## config.mk

```make
export PLATFORM = asap7
export DESIGN_NAME = out_port_fifo
export DESIGN_NICKNAME = d
export VERILOG_FILES = /design/src/rtl/out_port_fifo.sv
export SDC_FILE = /design/constraint.sdc
export NUM_CORES = 1
export LEC_CHECK = 0
export BUFFER_PORTS_ARGS = -buffer_cell BUFx2_ASAP7_75t_R
export CORE_MARGIN = 1.2
export CORE_UTILIZATION = 65
export CORNER = TC
export CTS_CLUSTER_DIAMETER = 50
export DETAILED_ROUTE_END_ITERATION = 8
export GPL_ROUTABILITY_DRIVEN = 0
export GPL_TIMING_DRIVEN = 0
export HOLD_SLACK_MARGIN = 12.0
export PLACE_DENSITY = 0.95
export SYNTH_ARGS = -nofsm -noshare
export SYNTH_HDL_FRONTEND = slang
export SYNTH_SLANG_ARGS = --single-unit
```

## constraint.sdc

```tcl
# times in ps, capacitances in fF
create_clock -name clk -period 690 [get_ports clk]
set_clock_uncertainty 10 [all_clocks]
set_input_delay 103.5 -clock clk [delete_from_list [all_inputs] [get_ports clk]]
set_output_delay 103.5 -clock clk [all_outputs]
set_load 1 [all_outputs]
```

## src/rtl/out_port_fifo.sv

```systemverilog
// out_port_fifo: capture buffer behind the write-back OUT port.
// The block enqueues WD whenever the WB stage asserts out. A consumer drains
// entries over a valid/ready handshake. Writes that arrive while the buffer is
// full and nothing is leaving are dropped and counted; the pipeline never stalls.
module out_port_fifo #(
  parameter int W     = 16,
  parameter int DEPTH = 8,
  parameter int AW    = 3,
  parameter int DW    = 8
) (
  input  logic          clk,
  input  logic          rst,
  input  logic          wr_en,
  input  logic [W-1:0]  wr_data,
  input  logic          rd_ready,
  input  logic          clr_ovf,
  output logic          rd_valid,
  output logic [W-1:0]  rd_data,
  output logic [AW:0]   count,
  output logic          empty,
  output logic          full,
  output logic          almost_full,
  output logic          overflow,
  output logic [DW-1:0] drop_cnt
);

  // Occupancy thresholds expressed at count width
  localparam logic [AW:0]   CNT_ZERO  = {(AW+1){1'b0}};
  localparam logic [AW:0]   CNT_ONE   = {{AW{1'b0}}, 1'b1};
  localparam logic [AW:0]   CNT_FULL  = (AW+1)'(DEPTH);
  localparam logic [AW:0]   CNT_AFULL = (AW+1)'(DEPTH - 1);
  localparam logic [AW-1:0] PTR_ONE   = {{(AW-1){1'b0}}, 1'b1};
  localparam logic [DW-1:0] DCNT_ZERO = {DW{1'b0}};
  localparam logic [DW-1:0] DCNT_ONE  = {{(DW-1){1'b0}}, 1'b1};
  localparam logic [DW-1:0] DCNT_MAX  = {DW{1'b1}};

  // Pointers wrap for free only when DEPTH is exactly 2**AW
  if (DEPTH != (1 << AW) || DEPTH < 2) begin : g_bad_depth
    $error("out_port_fifo: DEPTH must be a power of two >= 2 and equal 2**AW");
  end

  // Storage and state
  logic [W-1:0]  mem_r [DEPTH];
  logic [AW-1:0] wr_ptr_r;
  logic [AW-1:0] rd_ptr_r;
  logic [AW:0]   count_r;
  logic          empty_r;
  logic          full_r;
  logic          afull_r;
  logic          valid_r;
  logic          overflow_r;
  logic [DW-1:0] drop_cnt_r;

  // Next-state signals
  logic          push_s;
  logic          pop_s;
  logic          drop_s;
  logic [AW:0]   count_nxt_s;
  logic          overflow_nxt_s;
  logic [DW-1:0] drop_cnt_nxt_s;
  logic [W-1:0]  head_s;

  // Handshake decode: a full buffer still accepts a write when the head leaves
  always_comb begin
    pop_s  = valid_r & rd_ready;
    push_s = wr_en & (~full_r | pop_s);
    drop_s = wr_en & full_r & ~pop_s;
  end

  // Occupancy update from the push/pop combination
  always_comb begin
    count_nxt_s = count_r;
    case ({push_s, pop_s})
      2'b10:   count_nxt_s = count_r + CNT_ONE;
      2'b01:   count_nxt_s = count_r - CNT_ONE;
      2'b11:   count_nxt_s = count_r;
      2'b00:   count_nxt_s = count_r;
      default: count_nxt_s = count_r;
    endcase
  end

  // Overflow bookkeeping: a drop in the same cycle as a clear takes priority
  always_comb begin
    overflow_nxt_s = overflow_r;
    drop_cnt_nxt_s = drop_cnt_r;
    if (drop_s) begin
      overflow_nxt_s = 1'b1;
      if (clr_ovf) begin
        drop_cnt_nxt_s = DCNT_ONE;
      end else if (drop_cnt_r != DCNT_MAX) begin
        drop_cnt_nxt_s = drop_cnt_r + DCNT_ONE;
      end else begin
        drop_cnt_nxt_s = drop_cnt_r;
      end
    end else if (clr_ovf) begin
      overflow_nxt_s = 1'b0;
      drop_cnt_nxt_s = DCNT_ZERO;
    end else begin
      overflow_nxt_s = overflow_r;
      drop_cnt_nxt_s = drop_cnt_r;
    end
  end

  // Data array write port; contents are deliberately left unreset
  always_ff @(posedge clk) begin
    if (push_s) begin
      mem_r[wr_ptr_r] <= wr_data;
    end
  end

  // Pointers, occupancy and flags; flags are registered from next count
  always_ff @(posedge clk or negedge rst) begin
    if (!rst) begin
      wr_ptr_r   <= {AW{1'b0}};
      rd_ptr_r   <= {AW{1'b0}};
      count_r    <= CNT_ZERO;
      empty_r    <= 1'b1;
      full_r     <= 1'b0;
      afull_r    <= 1'b0;
      valid_r    <= 1'b0;
    end else begin
      if (push_s) begin
        wr_ptr_r <= wr_ptr_r + PTR_ONE;
      end
      if (pop_s) begin
        rd_ptr_r <= rd_ptr_r + PTR_ONE;
      end
      count_r <= count_nxt_s;
      empty_r <= (count_nxt_s == CNT_ZERO);
      valid_r <= (count_nxt_s != CNT_ZERO);
      full_r  <= (count_nxt_s == CNT_FULL);
      afull_r <= (count_nxt_s >= CNT_AFULL);
    end
  end

  // Sticky overflow flag and saturating drop counter
  always_ff @(posedge clk or negedge rst) begin
    if (!rst) begin
      overflow_r <= 1'b0;
      drop_cnt_r <= DCNT_ZERO;
    end else begin
      overflow_r <= overflow_nxt_s;
      drop_cnt_r <= drop_cnt_nxt_s;
    end
  end

  // Head entry is presented only while valid, otherwise forced to zero
  always_comb begin
    head_s = mem_r[rd_ptr_r];
    if (valid_r) begin
      rd_data = head_s;
    end else begin
      rd_data = {W{1'b0}};
    end
  end

  assign rd_valid    = valid_r;
  assign count       = count_r;
  assign empty       = empty_r;
  assign full        = full_r;
  assign almost_full = afull_r;
  assign overflow    = overflow_r;
  assign drop_cnt    = drop_cnt_r;

endmodule

```

# Word-level counts from Yosys, hierarchy flattened
# Memory sizes are Yosys's and may differ from the RTL's.
# Index checks and enable logic that the tools add are counted.
# op_classes
n_mux	10
n_bitwise	7
n_eq_ne	5
order_cmp	1
add_sub_neg	5
reduce_logical	7
# op_table
operator	count
8-bit 2-to-1 mux	4
16-bit 2-to-1 mux	1
4-bit one-hot mux with 3 select lines	1
8-bit by 1-bit adder with 8-bit output (second input constant)	1
8-bit != test (second input constant)	1
3-bit by 1-bit adder with 3-bit output (second input constant)	2
4-bit by 1-bit adder with 4-bit output (second input constant)	1
1-bit bitwise AND	4
2-bit equality test (second input constant)	2
4-bit equality test (second input constant)	1
4-bit by 3-bit >= comparator with 1-bit output (second input constant)	1
4-bit zero test	1
1-bit 2-to-1 mux	4
2-bit nonzero test	2
4-bit nonzero test	1
4-bit by 1-bit subtractor with 4-bit output (second input constant)	1
2-bit by 1-bit equality test with 1-bit output (second input constant)	1
2-bit zero test	1
1-bit inverter	2
2-bit AND reduction	1
2-bit OR reduction	1
1-bit bitwise OR	1
# word_totals
mem_bits_rw	128
inputBits	21
wordCells	45
output_inout_bits	33
reg_bits	23
memories	1
# mem_list
memory	words	width	read_ports	rd_ports_with_merged_regs	write_ports	line_no	text
mem_r	8	16	1	0	1	43	logic [W-1:0] mem_r [DEPTH];

# Depth between registers and ports, before layout
# Gate-level depths: netlist of run 1.
# depth
ltp_word	7
depth_mapped	8
mapped_depth_nobuf	8

# Worst setup path after synthesis of run 1
# OpenSTA, ideal clock, no wires.
# synth_path
kind	flip-flop to output port
startpoint	register rd_ptr_r[0]
endpoint	output rd_data[15]
stages_incl_launch_ff	7
path_buffers	2
path_slack_ps	345.5
arrival_time_ps	231.0
required_time_ps	576.5
path_cell_list	DFFASRHQNx1 -> BUFx2 -> BUFx2 -> NAND2x1 -> OA211x2 -> OR3x1 -> AND3x1
# synth_via
elab_chain_cells	2
# synth_rtl
item	line_no	text
start: declaration	45	logic [AW-1:0] rd_ptr_r;
start signal: assignment	115	rd_ptr_r <= {AW{1'b0}};
start signal: assignment	126	rd_ptr_r <= rd_ptr_r + PTR_ONE;
memory 8 x 16 bit	n/a	
16-bit 2-to-1 mux	150	if (valid_r) begin
end: declaration	18	output logic [W-1:0] rd_data,
# Every way passes these cells.

# Final worst setup path of run 1
# layout_path
startpoint	register rd_ptr_r[0]
endpoint	output rd_data[14]
# Same word-level chain as after synthesis.

==> PnR_summary.wiki, run 1 <==
{| class="wikitable"
! Metric !! Value
|-
| Worst-Skew Late Latency || 85 ps
|-
| Area of combinational cells with multiple inputs || 50.3 um^2
|-
| Die Span Y || 15.2 um
|-
| Post-DP Area || 115 um^2
|-
| Leakage Power || 104 nW
|-
| Pins Over Slew Limit || 0
|-
| Detailed-placement wirelength estimate || 1530 um
|-
| Layout Nets || 933
|-
| R2R depth || 7
|-
| Top area cells in the synthesized netlist || DFFHQNx1_ASAP7_75t_R, NAND2x1_ASAP7_75t_R, OA21x2_ASAP7_75t_R
|-
| Diode insertion count for antenna repair || 0
|-
| Amount of wire on M3 after detailed routing || 1100 um
|-
| Relative slew margins || 0.667
|-
| Fraction of final layout cells sized beyond drive strength 1 || 0.399
|-
| CP Launch Point || rd_ptr_r[0]
|-
| Die Area || 232 um^2
|-
| Clock tree root driver cell || BUFx4_ASAP7_75t_R
|-
| Placed cell count || 986
|-
| Pre-Repair DR Iteration Count || 4
|-
| Primary FF master, synth || DFFHQNx1_ASAP7_75t_R
|-
| GR Util All Layers || 0.117
|-
| Post-route DRC || 0
|-
| Number of flip-flops and latches in the synthesized netlist || 151
|-
| RSZ-0062 raised after global routing || no
|-
| Slew at the pin closest to its max-slew limit || 107 ps
|-
| Post-synthesis instance area || 107 um^2
|-
| Min cycle time layout || 493 ps
|-
| Number of clock sinks seen by CTS || 151
|-
| Top cell type's share of synthesized area || 0.348
|-
| Synth async-reset ratio || 0.152
|-
| Total global routing overflow || 0
|-
| Number of distinct standard cells referenced by the synthesized netlist || 31
|-
| Setup slack, reg-to-reg || 370 ps
|-
| Iteration-0 DRC Markers || 174
|-
| Worst Setup Start Kind || flop
|-
| Setup TNS after final layout || 0 ps
|-
| Source of the worst register-to-register timing path || full
|-
| Share of synthesized area occupied by flip-flops and latches || 0.429
|-
| CTS tree || built
|-
| Sequential cell area || 46.0 um^2
|-
| Post-Syn Area per Cell || 0.131 um^2
|-
| Library cell with the largest summed area after synthesis || DFFHQNx1_ASAP7_75t_R
|-
| Width of the die || 15.2 um
|-
| Worst-case clock buffer depth || 2
|-
| Antenna violation net count after detailed routing || 0
|-
| Routed vias || 7622
|-
| Most instantiated library cell after synthesis || NAND2x1_ASAP7_75t_R
|-
| Count of input and output buffers || 52
|-
| Largest fanout on the critical path || 10
|-
| Area growth syn-to-layout || 12.3%
|-
| Cells after Synth || 818
|-
| Upper clock frequency limit || 2030 MHz
|-
| Fill cell instance count of the final layout || 719
|-
| Max H-tree Level || 4
|-
| Setup violation total in the final timing report || 0
|-
| Power density over the cells || 12700 nW/um^2
|-
| Largest vdd supply drop || 0.00359 V
|-
| Final cycle utilization of the critical path || 0.715
|-
| Worst R2R End || rd_valid
|-
| Number of endpoints with negative hold slack in the final report || 0
|-
| Type of the tightest min-delay check || primary input to async pin
|-
| Type of the worst setup path || flop to primary output
|-
| Inserted Clock Buffers || 17
|-
| Number of global-route vias before repair || 6912
|-
| Wire length of the first global-routing pass || 3390 um
|-
| Total length of routed M4 wires || 300 um
|-
| Worst EP required || 577 ps
|-
| Number of hold-repair buffers added at the cts stage || 0
|-
| Gates resized, CTS repair || 0
|-
| Syn. warnings || 1
|-
| Worst EP arrival || 380 ps
|-
| Row count || 47
|-
| Number of buffers inserted to repair setup after CTS || 0
|-
| # IOs || 54
|-
| Number of vias per cell || 7.49
|-
| Floorplan core area || 162 um^2
|-
| Status || finished, final reports clean
|-
| Clock transition time at the flip-flop clock pins of the worst setup and hold paths || 16 ps
|-
| Average wire length per cell after detail routing || 2.15 um
|-
| Maximum number of pins on one net before global-route repair || 24
|-
| Initial Utilization || 0.660
|-
| Fin cells || 1017
|-
| Type of element capturing the critical path || primary output
|-
| Top cell types by occurrence after synthesis || NAND2x1_ASAP7_75t_R, OA21x2_ASAP7_75t_R, DFFHQNx1_ASAP7_75t_R
|-
| Count of max-cap constraint violations || 0
|-
| M2 wire length || 729 um
|-
| Summed area of non-filler cells in the final layout || 120 um^2
|-
| Total wire length after detailed routing || 2190 um
|}
-- how the worst max path moves through the flow --
| stage | slack (ps) | cells after the start | to |
|---|---|---|---|
| after CTS | 199 | 7 | rd_data[14] |
| after floorplan | 346 | 6 | rd_data[15] |
| final | 197 | 7 | rd_data[14] |
| after global routing | 188 | 7 | rd_data[14] |
| after global placement | 297 | 7 | rd_data[14] |
| after detailed placement | 293 | 7 | rd_data[14] |
-- cells by family (layout without fill, tap and decap cells) --
family / after synthesis / count (layout) / share of synthesized area
other: 1 / 23 / 0.000408
AOI/OAI and AO/OA: 214 / 214 / 0.213
DFF: 151 / 151 / 0.429
xor gates and xnor gates: 11 / 11 / 0.0167
buffers and inverters: 156 / 239 / 0.102
adders and majority gates: 1 / 1 / 0.00190
and+or+nand+nor: 284 / 284 / 0.237
-- per-stage QoR --
| step | utilization | total power [mW] | worst slack, ps | hold WS, ps |
|---|---|---|---|---|
| 6_report | 0.742 | 1.53 | 197 | 20.7 |
| 2_1_floorplan | - | 1.14 | 346 | 51.4 |
| 3_5_place_dp | 0.707 | 1.27 | 293 | 55.0 |
| 5_1_grt | 0.742 | 1.57 | 188 | 19.4 |
| 3_3_place_gp | 0.707 | 1.25 | 297 | 54.9 |
| 4_1_cts | 0.742 | 1.53 | 199 | 21.5 |
-- area by class of cell --
class | count | area share
multi-input combinational | 510 | 0.417
clock buffer | 28 | 0.0456
sequential | 151 | 0.382
clock inverter | 3 | 0.00182
inverter | 95 | 0.0350
timing repair buffer | 52 | 0.0315
tap | 94 | 0.0228
tie | 23 | 0.00835
buffer | 61 | 0.0554
-- cell usage in the layout (no fill, tap or decap), types with 5 or more instances in the layout --
cell                       n
DFFASRHQNx1_ASAP7_75t_R   23
XNOR2x2_ASAP7_75t_R        9
INVx1_ASAP7_75t_R         92
OR3x1_ASAP7_75t_R         37
OA211x2_ASAP7_75t_R       68
NAND2x1_ASAP7_75t_R      195
BUFx6f_ASAP7_75t_R        13
TIEHIx1_ASAP7_75t_R       23
BUFx12f_ASAP7_75t_R        6
OR4x1_ASAP7_75t_R          5
AO21x1_ASAP7_75t_R         6
BUFx10_ASAP7_75t_R        19
OR5x1_ASAP7_75t_R          8
BUFx2_ASAP7_75t_R         85
AND3x1_ASAP7_75t_R        21
AND2x2_ASAP7_75t_R         8
BUFx3_ASAP7_75t_R         10
DFFHQNx1_ASAP7_75t_R     128
OA21x2_ASAP7_75t_R       132
-- sequential cells by signal, indices dropped and copies added, names as in the netlist --
signal / count
almost_full: 1
rd_valid: 1
drop_cnt: 8
mem_r: 128
empty: 1
full: 1
overflow: 1
count: 4
wr_ptr_r: 3
rd_ptr_r: 3
-- power breakdown --
part           leakage, nW  internal [mW]  total [mW]  switching, mW
registers             32.7          0.463       0.555         0.0919
logic                 62.9          0.399       0.715          0.315
clock network         8.35          0.164       0.262         0.0980
total                  104           1.03        1.53          0.505
-- worst max-delay path, cell delays in order (launching register included) --
cell and delay (ps):
DFFASRHQNx1_ASAP7_75t_R 71, BUFx2_ASAP7_75t_R 40, BUFx2_ASAP7_75t_R 49, NAND2x1_ASAP7_75t_R 15, OA211x2_ASAP7_75t_R 40, OR3x1_ASAP7_75t_R 33
AND3x1_ASAP7_75t_R 21, BUFx2_ASAP7_75t_R 21
-- metal layers --
metal  GRT usage  up-vias  part of all wire
M1             -     2849                 -
M2         0.256     4081              0.33
M3         0.245      635              0.50
M4        0.0395       57              0.14
M5        0.0264        0             0.026
M6             0        0                 0
M7             0        -                 0
Note: power is estimated with default switching activity, not from simulation.
==> inputs of run 2 (changes only) <==
CORE_UTILIZATION = 61   (was 65)
PLACE_DENSITY = 0.93   (was 0.95)
clock period = 494 ps   (was 690 ps; I/O delays follow)
==> PnR_summary.wiki, run 2 (same netlist as run 1, synthesis figures left out) <==
{| class="wikitable"
! Metric !! Value
|-
| Maximum number of pins on one net before global-route repair || 20 (was 24)
|-
| Gates resized, CTS repair || 0 (unchanged)
|-
| Pre-Repair DR Iteration Count || 4 (unchanged)
|-
| Largest fanout on the critical path || 10 (unchanged)
|-
| Cell with the biggest individual delay on the critical path || DFFASRHQNx1_ASAP7_75t_R (unchanged)
|-
| RSZ-0062 raised after global routing || no (unchanged)
|-
| Top reg by flops || mem_r (unchanged)
|-
| Routed vias || 7490 (was 7622)
|-
| Leakage Power || 103 nW (was 104 nW)
|-
| Average wire length per cell after detail routing || 2.07 um (was 2.15 um)
|-
| GR Util All Layers || 0.107 (was 0.117)
|-
| Fraction of final layout cells sized beyond drive strength 1 || 0.403 (was 0.399)
|-
| Number of global-route vias before repair || 6790 (was 6912)
|-
| Pins Over Slew Limit || 0 (unchanged)
|-
| Upper clock frequency limit || 2180 MHz
|-
| Internal power component || 1.38 mW (was 1.03 mW)
|-
| Total global routing overflow || 0 (unchanged)
|-
| Switching Share || 0.338 (was 0.330)
|-
| Setup violation total in the final timing report || 0 (unchanged)
|-
| Diode insertion count for antenna repair || 0 (unchanged)
|-
| Number of flip-flops under the largest register name || 128 (unchanged)
|-
| Number of buffers inserted to repair setup after CTS || 0 (unchanged)
|-
| Type of element capturing the critical path || primary output (unchanged)
|-
| Die Area || 245 um^2 (was 232 um^2)
|-
| Type of the tightest min-delay check || primary input to flop (was primary input to async pin)
|-
| Worst-case clock buffer depth || 2 (unchanged)
|-
| Die Span Y || 15.7 um (was 15.2 um)
|-
| Combinational power share || 0.476 (was 0.466)
|-
| Commonest non-fill, non-tap cell in the layout || NAND2x1_ASAP7_75t_R (unchanged)
|-
| CTS tree || built (unchanged)
|-
| Fill cell instance count of the final layout || 787 (was 719)
|-
| Worst Setup Start Kind || flop (unchanged)
|-
| Top library cells by usage in the layout, fill and taps aside || NAND2x1_ASAP7_75t_R, OA21x2_ASAP7_75t_R, DFFHQNx1_ASAP7_75t_R (unchanged)
|-
| Number of endpoints with negative hold slack in the final report || 0 (unchanged)
|-
| Wire length of the first global-routing pass || 3370 um (was 3390 um)
|-
| Slowest Stage Delay on Critical Path || 68 ps (was 71 ps)
|-
| Status || finished, final reports clean (unchanged)
|-
| Number of vias per cell || 7.30 (was 7.49)
|-
| Max H-tree Level || 4 (unchanged)
|-
| CP bufs+invs || 3 (unchanged)
|-
| Number of clock sinks seen by CTS || 151 (unchanged)
|-
| Final hold slack || 15.3 ps (was 20.7 ps)
|-
| Top Family by Delay on Critical Path || buffers and inverters (unchanged)
|-
| Placement Setup Slack || 130 ps (was 293 ps)
|-
| Area growth syn-to-layout || 12.1% (was 12.3%)
|-
| Min cycle time layout || 458 ps
|-
| Antenna violation net count after detailed routing || 0 (unchanged)
|-
| # IOs || 54 (unchanged)
|-
| Clock share of power || 0.155 (was 0.171)
|-
| Layout Nets || 939 (was 933)
|-
| Post-route DRC || 0 (unchanged)
|-
| Count of input and output buffers || 52 (unchanged)
|-
| Critical Path Most Common Cell || BUFx2_ASAP7_75t_R (unchanged)
|-
| Width of the die || 15.7 um (was 15.2 um)
|-
| Type of the worst setup path || flop to primary output (unchanged)
|-
| Net Switching || 708 uW (was 505 uW)
|-
| Count of max-cap constraint violations || 0 (unchanged)
|-
| Sequential fraction of design power || 0.369 (was 0.362)
|-
| Iteration-0 DRC Markers || 145 (was 174)
|-
| Setup TNS after final layout || 0 ps (unchanged)
|-
| Worst EP required || 410 ps (was 577 ps)
|-
| Initial Utilization || 0.628 (was 0.660)
|-
| Clock transition time at the flip-flop clock pins of the worst setup and hold paths || 17 ps (was 16 ps)
|-
| Clock tree root driver cell || BUFx4_ASAP7_75t_R (unchanged)
|-
| Inserted Clock Buffers || 17 (unchanged)
|-
| Slack of the critical path || 35.8 ps (was 197 ps)
|-
| Power density over the cells || 17400 nW/um^2 (was 12700 nW/um^2)
|-
| Largest vdd supply drop || 0.00467 V (was 0.00359 V)
|-
| Floorplan core area || 171 um^2 (was 162 um^2)
|-
| Series of cell instances along the critical path || BUFx2 -> BUFx2 -> NAND2x1 -> OA211x2 -> OR3x1 -> AND3x1 -> BUFx2 (unchanged)
|-
| Final Util || 0.704 (was 0.742)
|-
| Final cycle utilization of the critical path || 0.927
|-
| Worst EP arrival || 374 ps (was 380 ps)
|-
| Detailed-placement wirelength estimate || 1530 um (about the same)
|-
| Number of hold-repair buffers added at the cts stage || 5 (was 0)
|-
| Worst-Skew Late Latency || 86 ps (was 85 ps)
|-
| Final total power || 2.09 mW (was 1.53 mW)
|-
| Slew at the pin closest to its max-slew limit || 92.1 ps (was 107 ps)
|-
| Relative slew margins || 0.712 (was 0.667)
|-
| Row count || 48 (was 47)
|-
| Total wire length after detailed routing || 2120 um (was 2190 um)
|}
## run 2: final timing paths
| check | cells after the start | start | endpoint | slack [ps] |
|---|---|---|---|---|
| max | 7 | rd_ptr_r[0] | rd_data[12] | 36 |
| min | 2 | wr_data[0] | mem_r[1][0] | 15 |
| max reg2reg | 7 | full | rd_valid | 181 |
| min reg2reg | 1 | drop_cnt[7] | drop_cnt[7] | 55 |
| max in group asynchronous | 5 | rst | wr_ptr_r[2] | 370 |
| min in group asynchronous | 4 | rst | rd_ptr_r[1] | 22 |
## run 2: metrics by stage
step | cells | cell area, um^2
2_1_floorplan | 840 | 108
3_3_place_gp | 988 | 115
3_5_place_dp | 988 | 115
4_1_cts | 1025 | 120
5_1_grt | 1026 | 120
6_report | 1026 | 120
## run 2: power groups by stage
stage / Sequential (mW) / Clock (mW) / Combinational, mW
final: 0.773 / 0.324 / 0.995
after global routing: 0.782 / 0.336 / 1.04
after CTS: 0.773 / 0.324 / 0.990
after detailed placement: 0.783 / 0 / 0.984
after global placement: 0.782 / 0 / 0.970
after floorplan: 0.771 / 0 / 0.821
## run 2: layout make-up
type                    instances  area [um^2]  share of cell area
clock buffers                  22         4.10              0.0341
tie cells                      23         1.01             0.00837
flip-flops and latches        151         46.0               0.383
inverters                      95         4.21              0.0351
well taps                      96         2.80              0.0233
repair buffers                 58         4.23              0.0352
multi-input cells             510         50.3               0.418
plain buffers                  61         6.68              0.0556
clock inverters                10        0.860             0.00716
## run 2: metal layers
metal | track usage | wire (um) | vias up
M5 | 0.0242 | 45 | 0
M7 | 0 | 0 | -
M4 | 0.0340 | 280 | 49
M1 | - | - | 2864
M6 | 0 | 0 | 0
M3 | 0.217 | 1060 | 518
M2 | 0.248 | 738 | 4059
